### src/rtl/fc_pkg.sv
// Shared definitions for the fully connected layer and its class read-out stage.
package fc_pkg;
    localparam int N_OUT  = 10;
    localparam int DATA_W = 16;
    localparam int IDX_W  = 4;

    typedef enum logic [1:0] {
        IDLE = 2'd0,
        SCAN = 2'd1,
        DONE = 2'd2
    } state_e;

    typedef logic signed [DATA_W-1:0] neuron_t;
endpackage

### src/rtl/fc_class_reader.sv
// Snapshots the FC layer outputs on start, scans them one per clock for the
// largest signed value and offers index/score on a valid/ready handshake.
module fc_class_reader
    import fc_pkg::*;
#(
    parameter int N_OUT  = fc_pkg::N_OUT,
    parameter int DATA_W = fc_pkg::DATA_W,
    parameter int IDX_W  = fc_pkg::IDX_W
) (
    input  logic                     clk,
    input  logic                     rst,
    input  logic [N_OUT*DATA_W-1:0]  in_data,
    input  logic                     start,
    output logic                     busy,
    output logic                     out_valid,
    input  logic                     out_ready,
    output logic [IDX_W-1:0]         class_idx,
    output logic signed [DATA_W-1:0] class_score,
    output logic                     no_detect
);

    localparam logic [IDX_W-1:0] LAST_IDX = IDX_W'(N_OUT - 1);
    localparam logic [IDX_W-1:0] ONE_IDX  = IDX_W'(1);

    state_e state_q, state_d;

    logic signed [DATA_W-1:0] snap_q [N_OUT];
    logic signed [DATA_W-1:0] snap_d [N_OUT];
    logic signed [DATA_W-1:0] max_q, max_d;
    logic [IDX_W-1:0]         idx_q, idx_d;
    logic [IDX_W-1:0]         cnt_q, cnt_d;

    logic                     busy_q, busy_d;
    logic                     out_valid_q, out_valid_d;
    logic [IDX_W-1:0]         class_idx_q, class_idx_d;
    logic signed [DATA_W-1:0] class_score_q, class_score_d;
    logic                     no_detect_q, no_detect_d;

    logic signed [DATA_W-1:0] cand_s;
    logic signed [DATA_W-1:0] upd_max_s;
    logic [IDX_W-1:0]         upd_idx_s;
    logic                     last_s;

    // Strict greater-than keeps the earliest index on ties.
    assign cand_s    = snap_q[cnt_q];
    assign upd_max_s = (cand_s > max_q) ? cand_s : max_q;
    assign upd_idx_s = (cand_s > max_q) ? cnt_q : idx_q;
    assign last_s    = (cnt_q == LAST_IDX);

    // State and result registers with synchronous reset.
    always_ff @(posedge clk) begin
        if (rst) begin
            state_q       <= IDLE;
            max_q         <= '0;
            idx_q         <= '0;
            cnt_q         <= '0;
            busy_q        <= 1'b0;
            out_valid_q   <= 1'b0;
            class_idx_q   <= '0;
            class_score_q <= '0;
            no_detect_q   <= 1'b0;
        end else begin
            state_q       <= state_d;
            max_q         <= max_d;
            idx_q         <= idx_d;
            cnt_q         <= cnt_d;
            busy_q        <= busy_d;
            out_valid_q   <= out_valid_d;
            class_idx_q   <= class_idx_d;
            class_score_q <= class_score_d;
            no_detect_q   <= no_detect_d;
        end
    end

    // Snapshot storage; contents are only meaningful after a capture.
    always_ff @(posedge clk) begin
        snap_q <= snap_d;
    end

    // Next-state logic.
    always_comb begin
        state_d = state_q;
        case (state_q)
            IDLE: begin
                if (start) state_d = SCAN;
                else       state_d = IDLE;
            end
            SCAN: begin
                if (last_s) state_d = DONE;
                else        state_d = SCAN;
            end
            DONE: begin
                if (out_ready) state_d = IDLE;
                else           state_d = DONE;
            end
            default: state_d = IDLE;
        endcase
    end

    // Capture and running-maximum datapath.
    always_comb begin
        snap_d = snap_q;
        max_d  = max_q;
        idx_d  = idx_q;
        cnt_d  = cnt_q;
        case (state_q)
            IDLE: begin
                if (start) begin
                    for (int i = 0; i < N_OUT; i++) begin
                        snap_d[i] = in_data[i*DATA_W +: DATA_W];
                    end
                    max_d = in_data[DATA_W-1:0];
                    idx_d = '0;
                    cnt_d = ONE_IDX;
                end else begin
                    cnt_d = cnt_q;
                end
            end
            SCAN: begin
                max_d = upd_max_s;
                idx_d = upd_idx_s;
                cnt_d = cnt_q + ONE_IDX;
            end
            default: begin
                cnt_d = cnt_q;
            end
        endcase
    end

    // Output register next values; result fields hold until the next scan.
    always_comb begin
        busy_d        = busy_q;
        out_valid_d   = out_valid_q;
        class_idx_d   = class_idx_q;
        class_score_d = class_score_q;
        no_detect_d   = no_detect_q;
        case (state_q)
            IDLE: begin
                busy_d      = start;
                out_valid_d = 1'b0;
            end
            SCAN: begin
                busy_d = 1'b1;
                if (last_s) begin
                    out_valid_d   = 1'b1;
                    class_idx_d   = upd_idx_s;
                    class_score_d = upd_max_s;
                    no_detect_d   = (upd_max_s[DATA_W-1] == 1'b1) ||
                                    (upd_max_s == {DATA_W{1'b0}});
                end else begin
                    out_valid_d = 1'b0;
                end
            end
            DONE: begin
                if (out_ready) begin
                    busy_d      = 1'b0;
                    out_valid_d = 1'b0;
                end else begin
                    busy_d      = 1'b1;
                    out_valid_d = 1'b1;
                end
            end
            default: begin
                busy_d      = 1'b0;
                out_valid_d = 1'b0;
            end
        endcase
    end

    assign busy        = busy_q;
    assign out_valid   = out_valid_q;
    assign class_idx   = class_idx_q;
    assign class_score = class_score_q;
    assign no_detect   = no_detect_q;

endmodule
### config.mk
export PLATFORM = asap7
export DESIGN_NAME = fc_class_reader
export DESIGN_NICKNAME = d
export VERILOG_FILES = /design/src/rtl/fc_pkg.sv /design/src/rtl/fc_class_reader.sv
export SDC_FILE = /design/constraint.sdc
export NUM_CORES = 1
export LEC_CHECK = 0
export BUFFER_PORTS_ARGS = -buffer_cell BUFx2_ASAP7_75t_R
export CAP_MARGIN = 20
export CORE_UTILIZATION = 60
export CORNER = BC
export CTS_CLUSTER_SIZE = 10
export DETAILED_ROUTE_END_ITERATION = 8
export GPL_ROUTABILITY_DRIVEN = 0
export PLACE_DENSITY = 0.85
export SLEW_MARGIN = 20
export SYNTH_ARGS = -nofsm -noshare
export SYNTH_HDL_FRONTEND = slang
export SYNTH_SLANG_ARGS = --single-unit
### constraint.sdc
# times in ps, capacitances in fF
create_clock -name clk -period 813 [get_ports clk]
set_input_delay 121.95 -clock clk [delete_from_list [all_inputs] [get_ports clk]]
set_output_delay 121.95 -clock clk [all_outputs]
set_load 2 [all_outputs]
Yosys cells after proc, flatten, opt, wreduce, memory -nomap -nowiden
Cells that the tools add are included.
- register bits: 209
- bits of input ports: 164
- output and inout port bits: 23
- logic and storage cells: 53
- add/subtract/negate cells: 1
- $lt $le $gt $ge: 2
- equality and inequality tests: 4
- muxes and demuxes: 19
- bitwise logic cells: 1
- reduce and logical (&&, ||, !) cells: 7
- operators with widths (cell ; count):
    $bmux W16 S4 ; 1
    $mux W16 ; 4
    $pmux W16 S2 ; 1
    $gt A16 B16 Y1 ; 1
    $logic_not A16 Y1 ; 1
    $pmux W4 S2 ; 2
    $mux W4 ; 3
    $pmux W2 S3 ; 1
    $reduce_and A2 Y1 ; 3
    $ge A5 B5 Y1 const B ; 1
    $not A4 Y5 ; 1
    $add A4 B1 Y4 const B ; 1
    $eq A4 B4 Y1 const B ; 1
    $mux W2 ; 2
    $mux W1 ; 3
    $pmux W1 S3 ; 1
    $eq A2 B1 Y1 const B ; 1
    $eq A2 B2 Y1 const B ; 1
    $logic_not A2 Y1 ; 1
    $ne A2 B2 Y1 const B ; 1
    $pmux W1 S2 ; 1
    $reduce_bool A2 Y1 ; 1
    $logic_or A1 B1 Y1 ; 1

Depth between registers and ports, before layout
Gate-level depths: netlist (run 1).
- depth after elaboration: 8
- mapped depth: 17
- mapped depth without buffers: 12

Worst setup path after synthesis (run 1)
OpenSTA, ideal clock, no wires.
- kind: register to register
- from: register cnt_q[0]
- to: register no_detect_q, in the netlist no_detect
- library setup time: 15.0 ps
- arrival: 341.3 ps
- data required time: 798.0 ps
- path slack: 456.7 ps
- stages on the path, launching flop included: 15
- path buffers: 3
- period minus slack after synthesis: 356.3 ps
- path through: DFFHQNx1 -> BUFx6f -> BUFx3 -> OA211x2 -> OR3x1 -> AO33x2 -> XOR2x2 -> AND4x1 -> AND4x1 -> AOI22x1 -> NAND2x2 -> BUFx6f -> AND4x1 -> OA211x2 -> OA21x2
- cells in the longest elaborated chain, start to end: 8
- elaborated cells on any way between the ends: 10
- classes of those cells: 1 x order compare; 1 x eq/ne; 4 x mux; 1 x bitwise; 3 x reduce/logical
- RTL lines (element ; RTL line ; RTL):
    start: declaration ; fc_class_reader.sv:31 ; logic [IDX_W-1:0] cnt_q, cnt_d;
    start signal: assignment ; fc_class_reader.sv:66 ; cnt_q <= cnt_d;
    $not A4 Y5 (not written as such) ; fc_class_reader.sv:45 ; assign cand_s = snap_q[cnt_q];
    $bmux W16 S4 ; fc_class_reader.sv:45 ;
    $mux W16 (not written as such) (2 in series) ; fc_class_reader.sv:45 ;
    $gt A16 B16 Y1 ; fc_class_reader.sv:46 ; assign upd_max_s = (cand_s > max_q) ? cand_s : max_q;
    $mux W16 ; fc_class_reader.sv:46 ;
    $logic_not A16 Y1 ; fc_class_reader.sv:149 ; (upd_max_s == {DATA_W{1'b0}});
    $logic_or A1 B1 Y1 ; fc_class_reader.sv:148 ; no_detect_d = (upd_max_s[DATA_W-1] == 1'b1) ||
    end signal: assignment ; fc_class_reader.sv:71 ; no_detect_q <= no_detect_d;
    end: declaration ; fc_class_reader.sv:37 ; logic no_detect_q, no_detect_d;
Several ways; a longest one is shown, not always the timed one. The select of a mux whose other input is x is not followed.
A chain may end at the register's enable or synchronous reset.

Final worst setup path (run 1)
Ends and elaborated chain as after synthesis.

==> results of run 1 <==
[cells by family after synthesis]
group                    after synthesis  share of synthesized area (%)
AND/OR/NAND/NOR                      350                          21.10
buffers and inverters                144                          6.318
XOR/XNOR                               8                         0.8855
adder cells (fa/ha/maj)                1                        0.08954
flip-flops                           209                          41.59
AO/OA/AOI/OAI                        415                          30.02
[layout make-up]
class | count | area (sq um) | share of cell area (%)
Timing Repair Buffer | 189 | 13.94 | 8.589
Multi-Input combinational cell | 774 | 76.46 | 47.11
Tap cell | 114 | 3.324 | 2.048
Clock buffer | 35 | 4.972 | 3.064
Inverter | 60 | 2.639 | 1.626
Sequential cell | 209 | 60.96 | 37.56
[routing by layer]
metal / global-route usage, % / vias to the layer above / part of all wire [%]
M1: - / 4140 / -
M3: 25.08 / 924 / 47
M6: 0 / 0 / 0.061
M7: 0 / - / 0
M5: 3.413 / 2 / 4.7
M2: 29.51 / 5515 / 33
M4: 4.001 / 163 / 15
[Yosys cell counts]
master / count / area [sq um]
OR3x1: 16 / 1.400
DFFHQNx1: 209 / 60.94
OAI21x1: 42 / 4.899
OA21x2: 33 / 3.368
OR5x1: 1 / 0.1166
XNOR2x2: 3 / 0.4811
XNOR2x1: 1 / 0.1750
BUFx2: 69 / 5.030
NAND2x1: 70 / 6.124
BUFx6f: 5 / 0.7290
INVx1: 60 / 2.624
BUFx3: 10 / 0.8748
OR2x2: 9 / 0.7873
AO21x1: 211 / 18.46
AO22x1: 8 / 1.050
AND5x1: 3 / 0.3499
AND2x2: 73 / 6.386
AO32x1: 5 / 0.5832
MAJx2: 1 / 0.1312
AO221x1: 17 / 2.479
NAND2x2: 1 / 0.1458
XOR2x2: 4 / 0.6415
OAI22x1: 2 / 0.2916
OA22x2: 7 / 1.021
AOI22x1: 14 / 2.041
NOR2x1: 154 / 13.47
AO33x2: 5 / 0.7290
AO31x2: 1 / 0.2333
OR4x1: 3 / 0.3062
AOI21x1: 7 / 0.8165
AND3x1: 14 / 1.225
AND4x1: 6 / 0.6124
AOI221x1: 5 / 1.021
AOI211x1: 4 / 0.6998
OA211x2: 54 / 6.299
[final timing paths]
path,startpoint,endpoint,slack [ps],cells past startpoint
worst min-delay path,snap_q[158]$_DFFE_PP_,snap_q[158]$_DFFE_PP_,35,1
worst min register to register,snap_q[158]$_DFFE_PP_,snap_q[158]$_DFFE_PP_,35,1
worst max-delay path,cnt_q[0]$_SDFFE_PP0P_,no_detect$_SDFFE_PP0P_,269,13
worst max register to register,cnt_q[0]$_SDFFE_PP0P_,no_detect$_SDFFE_PP0P_,269,13
[power by group through the flow]
| stage | logic, mW | registers [mW] | clock network, mW |
|---|---|---|---|
| 3_5_place_dp | 0.276 | 0.508 | 0 |
| 3_3_place_gp | 0.273 | 0.508 | 0 |
| 2_1_floorplan | 0.245 | 0.499 | 0 |
| 5_1_grt | 0.291 | 0.500 | 0.293 |
| 4_1_cts | 0.276 | 0.498 | 0.281 |
| 6_report | 0.281 | 0.498 | 0.280 |
[state kept, by name (all words and copies together), names as in the netlist]
name         cells
busy             1
class_idx        4
class_score     16
cnt_q            4
idx_q            4
max_q           16
no_detect        1
out_valid        1
snap_q         160
state_q          2
[through the flow]
| step | instances | power, mW | utilization, % |
|---|---|---|---|
| global route | 1381 | 1.084 | 67.81 |
| CTS | 1381 | 1.055 | 67.81 |
| detailed placement | 1346 | 0.7832 | 65.73 |
| finish | 1381 | 1.060 | 67.81 |
| global placement | 1346 | 0.7807 | 65.73 |
| floorplan | 1127 | 0.7434 | - |
==> run_results.csv, run 1 <==
group,metric,value,unit
outcome,outcome,"completed",
sta,tightestPinTransition,267.2,ps
clock_network,cts_tree,"done",
critical_path,cp_slowest_cell,"DFFHQNx2",
routing,firstDrtPassIters,4,
grt,grt_pass1_wl,5.056,mm
power,switching_share,29.31,%
floorplan,die_h,17.63,um
power,pwr_density_cell,6530,nW/um^2
critical_path,critPathKind,"register to register",
clock_network,path_clk_slew,12,ps
sta,hold_ws,35.15,ps
sta,clock.fmax,1839,MHz
sta,fin_setup_tns,0,ps
placed_design,post-dp-hpwl,2.460,mm
critical_path,crit_arrival,607,ps
sta,fin_skew,6.080,ps
critical_path,critical_path.top_delay_family,"compound AO/OA/AOI/OAI gates",
critical_path,cp_cell_sequence,"BUFx3 -> AND2x2 -> AO21x1 -> AO221x1 -> OA22x2 -> AND5x1 -> OA211x2 -> OA211x2 -> AO21x1 -> NAND2x2 -> AO21x1 -> OA211x2 -> OA21x2",
floorplan,die_area,310.7,sq um
sta,finalSetupViolations,0,
routing,antenna_left,0,
clock_network,h-tree-depth,1,
final_layout,fin_area,162.3,sq um
sta,period_minus_slack,543.8,ps
floorplan,io_pins,187,
placed_design,placed_cell_area,157.3,sq um
power,switchingPower,0.3106,mW
final_layout,mostFrequentLayoutCells,"211 x AO21x1, 208 x DFFHQNx1, 194 x BUFx2, 154 x NOR2x1, 73 x AND2x2",
routing,vias,10740,
final_layout,num-fill-cells,1235,
clock_network,root_buffer,"BUFx4",
routing,dr_wl_m3,1.560,mm
grt,globalRoute.totalOverflow,0,
floorplan,rows,57,
sta,worst_slack,269.2,ps
clock_network,postCtsSetupBuffers,0,
power,intPower,0.7491,mW
routing,wl_per_cell,2.379,um
run,maxCapViolCount,0,
synth,synth_area,146.5,sq um
placed_design,port-buffer-count,186,
routing,viasPerCell,7.780,
routing,wl,3.285,mm
routing,drt_drc_violations_left,0,
sta,rsz0062_at_grt,"no",
power,p_leak,97.01,nW
clock_network,cts_resized,0,
floorplan,coreArea,239.3,sq um
synth,syn_area_per_cell,0.1300,sq um
synth,synth_warnings,1,
power,ir_worst_vdd,0.002776,V
clock_network,insertion_delay,71,ps
synth,synth_seq_area_share,41.59,%
sta,finalHoldViolCount,0,
critical_path,crit_path_end_kind,"register",
power,seq_power_share,47.0,%
floorplan,die_w,17.63,um
routing,dr_wl_m4,480,um
synth,synthCells,1127,
critical_path,cp.required,876,ps
final_layout,nNetsFinal,1423,
grt,grt_pass1_vias,9873,
final_layout,drive_gt1_share,32.99,%
critical_path,crit_fanout,81,
clock_network,clock_sinks,209,
critical_path,path_buf_inv,1,
clock_network,numCtsBuffers,25,
final_layout,layout_commonest_cell,"AO21x1",
critical_path,max_stage_delay,72,ps
sta,final_max_slew_viol_count,0,
worst_hold_path,hold_class,"register to register",
critical_path,cp-start-kind,"register",
routing,first_iter_violations,477,
floorplan,start_util,61.23,%
sta,relSlewSlack,16.51,%
final_layout,area_growth_syn_to_layout,10.74,%
power,combinationalPowerShare,26.6,%
placed_design,dpl_worst_slack,294.7,ps
synth,synth.distinct_cells,35,
routing,m2_length,1.089,mm
grt,grt_max_degree,123,
synth,syn_nets,1291,
final_layout,n_antenna_cell,0,
synth,ys_ff_latch,209,
clock_network,clk_path_buf_depth,3,
clock_network,hold_buffers,0,
power,p_clk_share,26.4,%
sta,fin_crit_sh,66.89,%
grt,track_usage,12.68,%
No activity file was read; power rests on OpenSTA's default activity.
==> inputs of run 2 (changes only) <==
CORE_UTILIZATION = 52   (was 60)
PLACE_DENSITY = 0.79   (was 0.85)
clock period = 480 ps   (was 813 ps; I/O delays follow)
==> run_results.csv, run 2 (same netlist as run 1, synthesis figures left out) <==
group,metric,value,unit
worst_hold_path,hold_class,"primary input to register",
clock_network,clk_path_buf_depth,3,
clock_network,postCtsSetupBuffers,0,
final_layout,num-fill-cells,1478,
grt,grt_pass1_wl,5.019,mm
floorplan,die_w,18.79,um
critical_path,crit_fanout,101,
critical_path,path_buf_inv,1,
placed_design,post-dp-hpwl,2.490,mm
final_layout,final_cells,1396,
critical_path,cp-start-kind,"register",
grt,grt_pass1_vias,9635,
sta,rsz0062_at_grt,"no",
critical_path,critPathKind,"register to register",
final_layout,nNetsFinal,1432,
critical_path,cp.required,544,ps
routing,first_iter_violations,349,
floorplan,io_pins,187,
critical_path,critical_path.top_delay_family,"compound AO/OA/AOI/OAI gates",
sta,finalHoldViolCount,0,
sta,tightestPinTransition,266.7,ps
sta,final_max_slew_viol_count,0,
final_layout,drive_gt1_share,33.36,%
final_layout,n_antenna_cell,0,
power,ir_worst_vdd,0.003032,V
routing,wl,3.318,mm
final_layout,top_register,"snap_q",
routing,vias,10580,
final_layout,finish.utilization,59.34,%
clock_network,path_clk_slew,12,ps
final_layout,largest_register_ffs,160,
run,maxCapViolCount,0,
clock_network,numCtsBuffers,25,
floorplan,die_h,18.79,um
floorplan,coreArea,275.7,sq um
critical_path,cp_cell_sequence,"BUFx6f -> AND2x2 -> AO21x1 -> AOI22x1 -> AO32x1 -> AOI22x1 -> OA211x2 -> OA211x2 -> AO21x1 -> NAND2x2 -> AO21x1 -> OA211x2 -> OA21x2",
grt,track_usage,11.20,%
final_layout,mostFrequentLayoutCells,"211 x AO21x1, 208 x DFFHQNx1, 190 x BUFx2, 154 x NOR2x1, 73 x AND2x2",
floorplan,rows,61,
critical_path,crit_path_end_kind,"register",
clock_network,h-tree-depth,1,
clock_network,root_buffer,"BUFx4",
grt,globalRoute.totalOverflow,0,
sta,fin_skew,5.866,ps
clock_network,insertion_delay,73,ps
power,p_leak,98.19,nW
final_layout,area_growth_syn_to_layout,11.65,%
sta,period_minus_slack,463.7,ps
routing,antenna_left,0,
placed_design,dpl_worst_slack,27.92,ps
final_layout,layout_commonest_cell,"AO21x1",
grt,grtUsagem3,22.20,%
grt,busiest_layer,"M2",
sta,relSlewSlack,16.66,%
sta,finalSetupViolations,0,
sta,fin_setup_tns,0,ps
routing,drt_drc_violations_left,0,
final_layout,ff_latch_area,60.96,sq um
routing,viasPerCell,7.575,
clock_network,cts_tree,"done",
floorplan,start_util,53.15,%
final_layout,multi_input_area,76.46,sq um
clock_network,hold_buffers,0,
floorplan,die_area,353.0,sq um
final_layout,fin_area,163.6,sq um
grt,grtUsagem2,26.01,%
sta,worst_slack,16.35,ps
critical_path,r2r_slack,16,ps
grt,grt_max_degree,102,
sta,fin_crit_sh,96.59,%
routing,wl_per_cell,2.377,um
outcome,outcome,"completed",
placed_design,port-buffer-count,186,
placed_design,placed_cell_area,158.6,sq um
power,pwr_density_cell,11000,nW/um^2
critical_path,max_stage_delay,64,ps
sta,clock.fmax,2157,MHz
critical_path,cp_slowest_cell,"NAND2x2",
grt,grtUsagem4,3.365,%
clock_network,cts_resized,0,
routing,firstDrtPassIters,4,
placed_design,dp.cells,1363,
critical_path,crit_arrival,528,ps
clock_network,clock_sinks,209,
run 2: cell count changes in the layout (fill, tap and decap cells not counted):
cell    delta
BUFx12     +1
BUFx2      -4
BUFx3      +4
BUFx6f     +5
INVx3      +1
run 2: final timing paths:
check,from,end,depth (start not counted)
worst max-delay path,cnt_q[0]$_SDFFE_PP0P_,no_detect$_SDFFE_PP0P_,13
worst min-delay path,in_data[66],snap_q[82]$_DFFE_PP_,2
worst max register to register,cnt_q[0]$_SDFFE_PP0P_,no_detect$_SDFFE_PP0P_,13
worst min register to register,snap_q[157]$_DFFE_PP_,snap_q[157]$_DFFE_PP_,1
run 2: power breakdown:
group          switching, mW  total, mW  internal (mW)
clock                  0.224      0.481          0.258
sequential            0.0683      0.836          0.768
combinational          0.236      0.482          0.245
total                  0.528       1.80           1.27
run 2: metrics by stage:
| stage | hold WS (ps) | power (mW) |
|---|---|---|
| floorplan | 33.76 | 1.259 |
| global placement | 34.44 | 1.325 |
| detailed placement | 34.79 | 1.328 |
| CTS | 10.29 | 1.796 |
| global route | 7.908 | 1.843 |
| finish | 12.13 | 1.799 |
run 2: metal layers:
metal | vias to the layer above | routed length, um
M7 | - | 0
M6 | 0 | 1
M5 | 2 | 168
M4 | 147 | 417
M3 | 755 | 1560
M2 | 5515 | 1171
M1 | 4156 | -
run 2: cell type report:
type	instances	share of cell area (%)
well taps	122	2.174
inverters	60	1.613
multi-input cells	774	46.73
repair buffers	198	9.178
flip-flops and latches	209	37.26
clock buffers	32	3.003
clock inverters	1	0.04456
==> inputs of run 3 (changes only) <==
CORE_UTILIZATION = 30   (was 52)
PLACE_DENSITY = unset   (was 0.79)
==> run_results.csv, run 3 (same netlist as run 1, synthesis figures left out) <==
group,metric,value,unit
outcome,outcome,"completed",
floorplan,io_pins,187,
grt,track_usage,7.805,%
clock_network,insertion_delay,72,ps
grt,grtUsagem4,2.640,%
routing,vias,10630,
final_layout,ff_latch_area,60.96,sq um
critical_path,cp_slowest_cell,"NAND2x2",
critical_path,critPathKind,"register to register",
sta,fin_setup_tns,0,ps
routing,wl_per_cell,2.717,um
grt,grt_pass1_vias,9622,
floorplan,rows,81,
sta,finalSetupViolations,0,
final_layout,top_register,"snap_q",
final_layout,nNetsFinal,1433,
clock_network,cts_tree,"done",
final_layout,drive_gt1_share,33.15,%
power,p_leak,102.0,nW
floorplan,die_h,24.10,um
grt,grt_max_degree,94,
floorplan,coreArea,481.8,sq um
clock_network,hold_buffers,0,
clock_network,clock_sinks,209,
routing,first_iter_violations,353,
routing,antenna_left,0,
grt,grtUsagem2,18.79,%
critical_path,cp-start-kind,"register",
run,maxCapViolCount,0,
placed_design,port-buffer-count,186,
clock_network,numCtsBuffers,24,
floorplan,start_util,30.41,%
clock_network,path_clk_slew,9,ps
clock_network,root_buffer,"BUFx8",
clock_network,clk_path_buf_depth,3,
critical_path,cp.required,540,ps
power,pwr_density_cell,12150,nW/um^2
routing,drt_drc_violations_left,0,
routing,firstDrtPassIters,4,
clock_network,cts_resized,0,
clock_network,h-tree-depth,1,
routing,dr_wl_m3,1.762,mm
sta,finalHoldViolCount,0,
placed_design,post-dp-hpwl,2.955,mm
sta,period_minus_slack,468.0,ps
grt,globalRoute.totalOverflow,0,
critical_path,crit_path_end_kind,"register",
critical_path,path_buf_inv,1,
sta,rsz0062_at_grt,"no",
final_layout,mostFrequentLayoutCells,"211 x AO21x1, 208 x DFFHQNx1, 188 x BUFx2, 154 x NOR2x1, 73 x AND2x2",
sta,fin_skew,7.567,ps
routing,dr_wl_m4,376,um
floorplan,die_area,580.9,sq um
worst_hold_path,hold_class,"primary input to register",
final_layout,layout_commonest_cell,"AO21x1",
power,power.total,2.040,mW
grt,grtUsagem3,14.85,%
sta,tightestPinTransition,221.9,ps
sta,clock.fmax,2137,MHz
sta,fin_crit_sh,97.49,%
critical_path,crit_fanout,81,
routing,viasPerCell,7.422,
critical_path,crit_arrival,528,ps
power,ir_worst_vdd,0.004634,V
sta,final_max_slew_viol_count,0,
routing,wl,3.891,mm
grt,grt_pass1_wl,5.658,mm
critical_path,critical_path.top_delay_family,"compound AO/OA/AOI/OAI gates",
sta,relSlewSlack,30.65,%
final_layout,n_antenna_cell,0,
final_layout,area_growth_syn_to_layout,14.59,%
sta,hold_ws,13.88,ps
grt,busiest_layer,"M2",
clock_network,postCtsSetupBuffers,0,
floorplan,die_w,24.10,um
final_layout,num-fill-cells,2337,
routing,m2_length,1.605,mm
final_layout,multi_input_area,76.46,sq um
critical_path,cp_cell_sequence,"BUFx6f -> AND2x2 -> AO21x1 -> AOI22x1 -> AO32x1 -> AOI22x1 -> OA211x2 -> OA211x2 -> AO21x1 -> NAND2x2 -> AO21x1 -> OA211x2 -> OA21x2",
final_layout,largest_register_ffs,160,
critical_path,max_stage_delay,63,ps
run 3: worst paths after layout:
check,from,to,slack [ps],depth (start not counted)
worst max register to register,cnt_q[0]$_SDFFE_PP0P_,no_detect$_SDFFE_PP0P_,12,13
worst min register to register,snap_q[155]$_DFFE_PP_,snap_q[155]$_DFFE_PP_,35,1
worst max-delay path,cnt_q[0]$_SDFFE_PP0P_,no_detect$_SDFFE_PP0P_,12,13
worst min-delay path,in_data[120],snap_q[40]$_DFFE_PP_,14,2
run 3: report_power, final:
group | internal (mW) | total, mW | switching, mW
sequential | 0.771 | 0.839 | 0.0679
clock | 0.438 | 0.712 | 0.274
combinational | 0.246 | 0.488 | 0.242
run 3: worst register-to-register path: stages (launching register included):
cell and delay, ps:
DFFHQNx2 46, BUFx6f 31, AND2x2 71, AO21x1 22, AOI22x1 16, AO32x1 32, AOI22x1 11, OA211x2 30
OA211x2 28, AO21x1 33, NAND2x2 64, AO21x1 36, OA211x2 22, OA21x2 16
run 3: layout make-up:
class / count / area share, %
repair buffers: 200 / 9.151
inverters: 60 / 1.571
clock buffers: 26 / 4.410
multi-input cells: 774 / 45.53
well taps: 162 / 2.813
flip-flops and latches: 209 / 36.30
clock inverters: 1 / 0.2257
run 3: layer usage:
metal	vias up	share of wire (%)
M3	611	45
M4	133	9.7
M1	4154	-
M2	5729	41
M5	2	3.8
M7	-	0
M6	0	0
run 3: through the flow:
| step | area [sq um] | std cells | utilization, % | worst slack, ps |
|---|---|---|---|---|
| finish | 167.9 | 1432 | 34.85 | 12.03 |
| global placement | 160.1 | 1405 | 33.24 | 30.88 |
| global route | 167.9 | 1432 | 34.85 | 3.008 |
| detailed placement | 160.1 | 1405 | 33.24 | 27.83 |
| CTS | 167.9 | 1432 | 34.85 | 28.06 |
| floorplan | 146.5 | 1127 | - | 123.7 |
